[config.mk]
export PLATFORM = ihp-sg13g2
export DESIGN_NAME = multi_clock_gate
export DESIGN_NICKNAME = d
export VERILOG_FILES = /design/src/rtl/multi_clock_gate.sv
export SDC_FILE = /design/constraint.sdc
export NUM_CORES = 1
export LEC_CHECK = 0
export BUFFER_PORTS_ARGS = -buffer_cell sg13g2_buf_2
export CORE_UTILIZATION = 30
export DETAILED_ROUTE_END_ITERATION = 10
export GPL_TIMING_DRIVEN = 0
export PLACE_DENSITY = 0.5
export SLEW_MARGIN = 20
export SYNTH_ARGS = -nofsm -noshare
export SYNTH_HDL_FRONTEND = slang
export SYNTH_SLANG_ARGS = --single-unit
export TNS_END_PERCENT = 20
[constraint.sdc]
create_clock -name clk -period 0.95 [get_ports clk]
set_input_delay 0.19 -clock clk [delete_from_list [all_inputs] [get_ports clk]]
set_output_delay 0.19 -clock clk [all_outputs]
set_load 0.1 [all_outputs]
[src/rtl/multi_clock_gate.sv]
// Per-channel clock gate with enable hold-off; each channel runs an OFF/ON/HOLD FSM.
// Optional macro MULTI_CLOCK_GATE_TEST_OVERRIDE_EN adds test_en to force every gate open.
module multi_clock_gate #(
  parameter int NUM_CH      = 4,
  parameter int HOLD_CYCLES = 8,
  parameter int CNT_W       = 8
) (
  input  logic              clk,
  input  logic              rst_n,
`ifdef MULTI_CLOCK_GATE_TEST_OVERRIDE_EN
  input  logic              test_en,
`endif
  input  logic [NUM_CH-1:0] ch_en,
  output logic [NUM_CH-1:0] gated_clk,
  output logic [NUM_CH-1:0] ch_active,
  output logic              all_idle
);

  // state   | meaning
  // ST_OFF  | gate closed, waiting for ch_en
  // ST_ON   | gate open, ch_en asserted
  // ST_HOLD | ch_en dropped, gate kept open until hold counter expires
  typedef enum logic [1:0] {
    ST_OFF  = 2'd0,
    ST_ON   = 2'd1,
    ST_HOLD = 2'd2
  } state_t;

  state_t             state_q [NUM_CH];
  state_t             state_d [NUM_CH];
  logic [CNT_W-1:0]   cnt_q   [NUM_CH];
  logic [CNT_W-1:0]   cnt_d   [NUM_CH];
  logic [NUM_CH-1:0]  ch_active_q;
  logic [NUM_CH-1:0]  ch_active_d;
  logic               all_idle_q;
  logic               all_idle_d;
  logic [NUM_CH-1:0]  gate_req;
  logic [NUM_CH-1:0]  gate_q;

  // The counter is loaded with HOLD_CYCLES so the gate stays open for
  // HOLD_CYCLES+1 more rising edges after the request is seen low.
  always_comb begin
    for (int i = 0; i < NUM_CH; i++) begin
      state_d[i] = state_q[i];
      cnt_d[i]   = cnt_q[i];
      case (state_q[i])
        ST_OFF: begin
          if (ch_en[i]) state_d[i] = ST_ON;
        end
        ST_ON: begin
          if (!ch_en[i]) begin
            if (HOLD_CYCLES > 0) begin
              state_d[i] = ST_HOLD;
              cnt_d[i]   = CNT_W'(HOLD_CYCLES);
            end else begin
              state_d[i] = ST_OFF;
            end
          end
        end
        ST_HOLD: begin
          if (ch_en[i]) begin
            state_d[i] = ST_ON;
          end else if (cnt_q[i] == '0) begin
            state_d[i] = ST_OFF;
          end else begin
            cnt_d[i] = cnt_q[i] - CNT_W'(1);
          end
        end
        default: begin
          state_d[i] = ST_OFF;
          cnt_d[i]   = '0;
        end
      endcase
      ch_active_d[i] = (state_d[i] != ST_OFF);
`ifdef MULTI_CLOCK_GATE_TEST_OVERRIDE_EN
      gate_req[i]    = (state_q[i] != ST_OFF) | test_en;
`else
      gate_req[i]    = (state_q[i] != ST_OFF);
`endif
    end
    all_idle_d = ~|ch_active_d;
  end

  always_ff @(posedge clk or negedge rst_n) begin
    if (!rst_n) begin
      for (int i = 0; i < NUM_CH; i++) begin
        state_q[i] <= ST_OFF;
        cnt_q[i]   <= '0;
      end
      ch_active_q <= '0;
      all_idle_q  <= 1'b1;
    end else begin
      for (int i = 0; i < NUM_CH; i++) begin
        state_q[i] <= state_d[i];
        cnt_q[i]   <= cnt_d[i];
      end
      ch_active_q <= ch_active_d;
      all_idle_q  <= all_idle_d;
    end
  end

  // Capturing while clk is low means the gate only changes during the low
  // phase, so the AND below never truncates a high phase.
  always_ff @(negedge clk or negedge rst_n) begin
    if (!rst_n) begin
      gate_q <= '0;
    end else begin
      gate_q <= gate_req;
    end
  end

  assign gated_clk = {NUM_CH{clk}} & gate_q;
  assign ch_active = ch_active_q;
  assign all_idle  = all_idle_q;

endmodule

==> run_results.csv, run 1 <==
group,metric,value,unit
layout,n_antenna_cell,0,
yosys,synth_top_area_share,50.6,%
global_routing,grt_pass1_wl,13900,µm
yosys,synth.cells.most_frequent,"49 x dfrbpq_1, 33 x o21ai_1, 24 x nand2_1, 24 x nand3_1, 22 x inv_1",
sta,tightestPinTransition,362,ps
route,route.metal3.wl,3780,µm
global_routing,track_usage,4.72,%
yosys,synth_comb_area_leader,"simple AND/OR/NAND/NOR gates",
global_routing,antenna_found_initial,0,
floorplanning,die_h,161,µm
sta,final-setup-viol-count,16,
pwr,peakVddDrop,20700,µV
layout,fin_cells,345,
floorplanning,taps,0,
floorplanning,ios,15,
yosys,ys_seq_elements,49,
yosys,syn_avg_cell_area,16.1,µm²
layout,drive_above_1_share,27.0,%
worst_setup_path,crit_type,"flop to output port",
sta,fin_setup_tns,-2070,ps
outcome,violations,"setup timing",
sta,hold_viol,0,
yosys,synth_xor_area_share,0.612,%
pwr,power.total,6.41,mW
clocking,insertion_delay,320,ps
route,routedLengthmetal2,4780,µm
yosys,synth_flop_cell,"dfrbpq_1",
route,vias_per_cell,6.46,
clocking,tritoncts,"built",
worst_setup_path,worstPathRequired,760,ps
floorplanning,die_area,0.0258,mm²
min_path,holdPathStages,2,
outcome,status,"complete, but fails checks",
yosys,synth_area,0.00474,mm²
sta,fanout_violations,0,
yosys,synth_fp_nets,300,
route,wl_per_cell,24.9,µm
route,wl_metal4,38,µm
route,vias,2230,
yosys,synth.area.top_cells,"dfrbpq_1 51%, o21ai_1 6.3%, nand3_1 4.6%, nand2_1 3.7%, a21oi_1 3.6%",
sta,fin_worst_skew,23.1,ps
clocking,clk_pin_slew,50,ps
floorplanning,fp.coreArea,0.0152,mm²
route,first_pass_iters,4,
worst_setup_path,critPathLaunchType,"flop",
yosys,synth_compound_area_share,13.1,%
place,portBuffers,12,
yosys,synthMuxAreaShare,0.383,%
floorplanning,die_w,161,µm
yosys,seq_area_frac_synth,50.6,%
worst_setup_path,reg2regPathDepth,3,
yosys,synth.most_common_cell,"dfrbpq_1",
sta,slew_headroom,85.6,%
yosys,synth-simple-area-share,31.7,%
place,dp_hpwl,5870,µm
global_routing,grt_pass1_vias,2318,
floorplanning,std_cell_rows,32,
pwr,leakagePower,628,nW
yosys,syn_inst,294,
yosys,yosys.area.top_type,"dfrbpq_1",
sta,whs,28.8,ps
min_path,hp-class,"primary input to flop",
global_routing,grt_start_max_net_pins,9,
floorplanning,start_util,31.3,%
yosys,yosys_warnings,1,
place,dp_slack,-349,ps
sta,layout_setup_ws,-402,ps
sta,slew_viol_final,0,
route,drt-initial-drc-count,145,
worst_setup_path,end_kind,"output port",
place,placed_cells,321,
worst_setup_path,path_max_fanout,1,
sta,grt_setup_unrepaired,"true",
global_routing,grt-ovfl-total,0,
pwr,power_density,1150,mW/mm²
route,drcViolationCount,0,
layout,nets,346,
place,gp_congestion,0.452,
yosys,synth.distinct_cells,32,
route,antenna_left,0,
job,drv_cap,0,
layout,area_growth,17.9,%
route,drt-total-wl,8590,µm
worst_setup_path,worstPathArrival,1160,ps
[metrics by stage]
step,util (%),area [µm²]
after floorplan,-,4740
after global placement,32.0,4850
after detailed placement,32.7,4960
after CTS,35.5,5390
after global routing,36.9,5590
final,36.9,5590
[final timing paths]
kind / from / end / slack [ps]
min in group asynchronous: rst_n / cnt_q[14] / 260
max in group asynchronous: rst_n / gate_q[3] / 30
max: gate_q[0] / gated_clk[0] / -400
min reg2reg: cnt_q[15] / cnt_q[15] / 310
min: ch_en[1] / state_q[5] / 30
max reg2reg: state_q[6] / gate_q[0] / -110
[flip-flops by register name (all words and copies together), names as in the netlist]
| name | cells |
|---|---|
| all_idle | 1 |
| ch_active | 4 |
| cnt_q | 32 |
| gate_q | 4 |
| state_q | 8 |
[cell type report]
| type | count | area, µm² |
|---|---|---|
| fillers | 965 | 9560 |
| repair buffers | 24 | 318 |
| multi-input cells | 218 | 2280 |
| inverters | 21 | 118 |
| clock inverters | 11 | 59.9 |
| plain buffers | 5 | 85.3 |
| flip-flops and latches | 49 | 2440 |
| clock buffers | 17 | 283 |
[metal layers]
| layer | vias up | share of wire [%] | GRT usage [%] |
|---|---|---|---|
| Metal4 | 0 | 0.44 | 0 |
| Metal5 | - | 0 | 0 |
| Metal2 | 1035 | 56 | 11.6 |
| Metal3 | 13 | 44 | 7.73 |
| Metal1 | 1182 | - | - |
[placed cells by master (no fill, tap or decap), types with 6 or more instances in the layout]
| master | n |
|---|---|
| nand3_1 | 24 |
| inv_1 | 30 |
| nor2_1 | 12 |
| dfrbpq_2 | 24 |
| and2_1 | 9 |
| nand4_1 | 6 |
| o21ai_1 | 33 |
| a21o_1 | 6 |
| nand3b_1 | 6 |
| buf_4 | 16 |
| buf_2 | 11 |
| nand2_1 | 21 |
| nor3_1 | 6 |
| buf_8 | 8 |
| nand2b_1 | 9 |
| or2_1 | 10 |
| dfrbpq_1 | 25 |
| buf_1 | 8 |
| nor4_2 | 12 |
| nor2b_1 | 6 |
| a21oi_1 | 17 |
[cell families (layout without fill, tap and decap cells)]
logic type	count (synthesis)	after routing
buffers and inverters	27	78
and+or+nand+nor	151	151
AOI/OAI and AO/OA	64	64
xor gates and xnor gates	2	2
DFF	49	49
muxes	1	1
[where the power goes]
part           internal [mW]  switching (mW)  total [mW]
Combinational          0.508           0.644        1.15
Clock                  0.772            1.01        1.78
Sequential              3.22           0.265        3.48
Total                   4.50            1.92        6.41
[critical path, stage by stage, from the launching register on]
cell and delay [ps]:
dfrbpq_2 180, and2_1 100, buf_8 110
[what timing repair did]
item                                    in CTS  in global routing
endpoints found under the setup margin      44                 43
endpoints found under the hold margin        0                  1
hold buffers                                 0                  1
pin swaps                                    6                 20
gates resized for setup                     38                 34
setup buffers                                0                  0
(Power assumes the default switching activity.)
==> run 2: changes to the inputs <==
Settings changed: PLACE_DENSITY 0.5 to 0.54.
==> run_results.csv, run 2 (same netlist as run 1, synthesis figures left out) <==
group,metric,value,unit
sta,slew_headroom,84.8,%
floorplanning,taps,0,
route,drt-total-wl,8630,µm
global_routing,grt_use_metal2,11.9,%
layout,fin_cells,351,
sta,slew_viol_final,0,
global_routing,grt_pass1_wl,14200,µm
layout,nets,352,
global_routing,grt_start_max_net_pins,9,
global_routing,grt_pass1_vias,2337,
floorplanning,std_cell_rows,32,
floorplanning,start_util,31.3,%
global_routing,grtUsagemetal4,0,%
worst_setup_path,crit_type,"flop to output port",
outcome,status,"complete, but fails checks",
sta,fin_worst_skew,18.9,ps
sta,tightestPinTransition,381,ps
place,gp_congestion,0.456,
route,vias,2255,
place,placed_cells,320,
worst_setup_path,end_kind,"output port",
global_routing,grt-ovfl-total,0,
sta,fanout_violations,0,
global_routing,track_usage,4.73,%
worst_setup_path,path_cells,"and2_1 -> buf_8",
clocking,clk_pin_slew,50,ps
worst_setup_path,critPathLaunchType,"flop",
job,drv_cap,0,
floorplanning,die_area,0.0258,mm²
layout,drive_above_1_share,27.1,%
min_path,hp-class,"primary input to flop",
clocking,tritoncts,"built",
worst_setup_path,worstPathArrival,1160,ps
floorplanning,die_h,161,µm
sta,hold_viol,0,
sta,grt_setup_unrepaired,"true",
sta,fin_setup_tns,-1980,ps
global_routing,top_usage_layer,"Metal2",
pwr,power_density,1150,mW/mm²
pwr,peakVddDrop,14400,µV
route,drcViolationCount,0,
place,portBuffers,12,
route,wl_per_cell,24.6,µm
route,drt-initial-drc-count,208,
layout,area_growth,19.6,%
place,dp_hpwl,5940,µm
layout,top_regs,"cnt_q (32), state_q (8)",
route,first_pass_iters,4,
floorplanning,ios,15,
layout,regMostFlops,"cnt_q",
layout,largest_register_ff_count,32,
floorplanning,die_w,161,µm
layout,final_common_cell,"o21ai_1",
worst_setup_path,worstPathRequired,760,ps
sta,final-setup-viol-count,15,
sta,layout_setup_ws,-398,ps
global_routing,metal3_usage,7.57,%
route,antenna_left,0,
worst_setup_path,path_max_fanout,1,
layout,layout_common_cells,"33 x o21ai_1, 30 x inv_1, 27 x dfrbpq_1",
pwr,leakagePower,621,nW
floorplanning,fp.coreArea,0.0152,mm²
global_routing,antenna_found_initial,0,
layout,n_antenna_cell,0,
outcome,violations,"setup timing",
worst_setup_path,cpPeakStageDelay,180,ps
layout,fin_area,0.00567,mm²
place,placed_area,0.00495,mm²
worst_setup_path,crit_slowest_cell,"dfrbpq_2",
clocking,insertion_delay,300,ps
route,vias_per_cell,6.42,
[run 2: cell types whose count changed in the layout (fill, tap and decap cells not counted), sizes merged]
cell / change
buf: +6
[run 2: final cells by class]
| type | count | area, µm² |
|---|---|---|
| multi-input combinational | 218 | 2290 |
| timing repair buffer | 30 | 372 |
| buffer | 5 | 85.3 |
| clock buffer | 17 | 301 |
| clock inverter | 11 | 59.9 |
| inverter | 21 | 118 |
| fill | 984 | 9490 |
| sequential | 49 | 2440 |
[run 2: final timing paths]
path	depth (start not counted)	from	to	slack [ps]
worst min-delay path	2	ch_en[1]	state_q[5]	40
min in group asynchronous	2	rst_n	cnt_q[20]	200
worst max register to register	3	state_q[0]	gate_q[3]	-110
worst min register to register	1	cnt_q[31]	cnt_q[31]	310
worst max-delay path	2	gate_q[2]	gated_clk[2]	-400
max in group asynchronous	3	rst_n	gate_q[0]	20
[run 2: through the flow]
stage | utilization (%) | power (mW) | hold WS, ps | setup slack (ps)
final | 37.4 | 6.54 | 40.7 | -398
after global placement | 32.0 | 4.95 | 276 | -592
after floorplan | - | 4.64 | 243 | -221
after global routing | 37.4 | 6.86 | 18.6 | -457
after CTS | 35.5 | 6.42 | 8.80 | -425
after detailed placement | 32.7 | 4.97 | 277 | -425
[run 2: worst max-delay path, delay by kind of cell (launching register included)]
kind                   cells  cell delay [ps]
and+or+nand+nor            1              100
DFF                        1              180
buffers and inverters      1              110
[run 2: where the power goes]
part / switching (mW) / internal [mW]
Sequential: 0.268 / 3.21
Clock: 1.03 / 0.850
Combinational: 0.653 / 0.526
[run 2: timing repair]
item                                    in CTS  in global routing
pin swaps                                    9                 21
resized for setup                           40                 37
hold buffers                                 0                  1
hold endpoints to repair                     0                  1
setup buffers                                0                  7
endpoints found under the setup margin      44                 46
[run 2: per-layer routing]
| layer | part of all wire (%) | routed length [µm] | vias to the layer above |
|---|---|---|---|
| Metal4 | 1.4 | 120 | 0 |
| Metal3 | 44 | 3790 | 27 |
| Metal2 | 55 | 4720 | 1030 |
| Metal1 | - | - | 1198 |
| Metal5 | 0 | 0 | - |
==> run 3: changes to the inputs <==
--- a/constraint.sdc
+++ b/constraint.sdc
@@ -3,2 +3,2 @@
 set_output_delay 0.19 -clock clk [all_outputs]
-set_load 0.1 [all_outputs]
+set_load 0.05 [all_outputs]
==> run_results.csv, run 3 (same netlist as run 1, synthesis figures left out) <==
group,metric,value,unit
outcome,status,"complete, but fails checks",
outcome,violations,"setup timing",
layout,regArea,0.00244,mm²
sta,slew_headroom,84.8,%
place,placed_area,0.00495,mm²
route,drcViolationCount,0,
clocking,insertion_delay,300,ps
floorplanning,fp.coreArea,0.0152,mm²
sta,layout_setup_ws,-377,ps
layout,nets,352,
worst_setup_path,critPathLaunchType,"flop",
layout,multiInputGateArea,0.00229,mm²
route,first_pass_iters,4,
place,gp_congestion,0.456,
clocking,tritoncts,"built",
worst_setup_path,path_max_fanout,1,
route,vias,2251,
global_routing,antenna_found_initial,0,
route,drt-initial-drc-count,222,
clocking,clk_pin_slew,50,ps
sta,slew_viol_final,0,
layout,final_util,37.2,%
route,vias_per_cell,6.41,
place,dp_slack,-425,ps
pwr,leakagePower,621,nW
floorplanning,taps,0,
layout,layout_common_cells,"33 x o21ai_1, 30 x inv_1, 27 x dfrbpq_1",
worst_setup_path,worstPathRequired,760,ps
pwr,power_density,1100,mW/mm²
global_routing,grt-ovfl-total,0,
route,antenna_left,0,
floorplanning,die_area,0.0258,mm²
worst_setup_path,worstPathArrival,1140,ps
floorplanning,std_cell_rows,32,
global_routing,track_usage,4.73,%
worst_setup_path,crit_type,"flop to output port",
route,wl_per_cell,24.6,µm
global_routing,grt_pass1_vias,2337,
floorplanning,die_w,161,µm
sta,final-setup-viol-count,15,
sta,tightestPinTransition,381,ps
layout,fill_cells,986,
min_path,hp-class,"primary input to flop",
job,drv_cap,0,
global_routing,grt_pass1_wl,14200,µm
sta,grt_setup_unrepaired,"true",
layout,fin_area,0.00564,mm²
sta,fin_worst_skew,18.2,ps
sta,fanout_violations,0,
floorplanning,ios,15,
layout,top_regs,"cnt_q (32), state_q (8)",
layout,drive_above_1_share,27.1,%
floorplanning,start_util,31.3,%
layout,area_growth,19.1,%
sta,hold_viol,0,
floorplanning,die_h,161,µm
layout,final_common_cell,"o21ai_1",
sta,fin_setup_tns,-1900,ps
place,dp_hpwl,5940,µm
route,drt-total-wl,8630,µm
layout,n_antenna_cell,0,
layout,regMostFlops,"cnt_q",
place,portBuffers,12,
pwr,peakVddDrop,11000,µV
global_routing,grt_start_max_net_pins,9,
worst_setup_path,end_kind,"output port",
layout,largest_register_ff_count,32,
run 3: cell types whose count changed in the layout (fill, tap and decap cells not counted):
cell / change
buf_8: -2
buf_2: +1
buf_4: +1
run 3: worst paths after layout:
kind	to	start	cells past startpoint	slack, ps
worst max register to register	gate_q[3]	state_q[0]	3	-110
min in group asynchronous	cnt_q[20]	rst_n	2	200
worst min-delay path	state_q[5]	ch_en[1]	2	40
worst max-delay path	gated_clk[2]	gate_q[2]	2	-380
worst min register to register	cnt_q[31]	cnt_q[31]	1	310
max in group asynchronous	gate_q[0]	rst_n	3	20
run 3: final cells by class:
class,instances,share of cell area (%)
flip-flops and latches,49,43.2
multi-input cells,218,40.6
repair buffers,30,6.49
clock buffers,17,5.01
inverters,21,2.09
plain buffers,5,1.51
clock inverters,11,1.06
run 3: metrics by stage:
step	power [mW]	cells	hold slack (ps)
after CTS	6.09	343	8.80
final	6.20	351	40.9
after global routing	6.53	351	18.6
after floorplan	4.40	294	243
after detailed placement	4.74	320	277
after global placement	4.71	306	276
run 3: what timing repair did:
action	CTS	global route
gates cloned	0	0
hold buffers	0	1
setup endpoints to repair	44	45
pin swaps	9	21
endpoints found under the hold margin	0	1
setup buffers	0	7
resized for setup	38	36
run 3: critical path, stage by stage, from the launching register on:
cell	delay, ps
dfrbpq_2	180
and2_1	100
buf_8	90
run 3: metal layers:
layer   vias up  wire [µm]  global-route usage [%]
Metal5        -          0                       0
Metal4        0        113                       0
Metal3       24       3800                    7.57
Metal2     1028       4720                    11.9
Metal1     1199          -                       -
run 3: report_power, final:
part | internal, mW | switching, mW
sequential | 3.21 | 0.269
clock | 0.768 | 0.824
combinational | 0.526 | 0.608
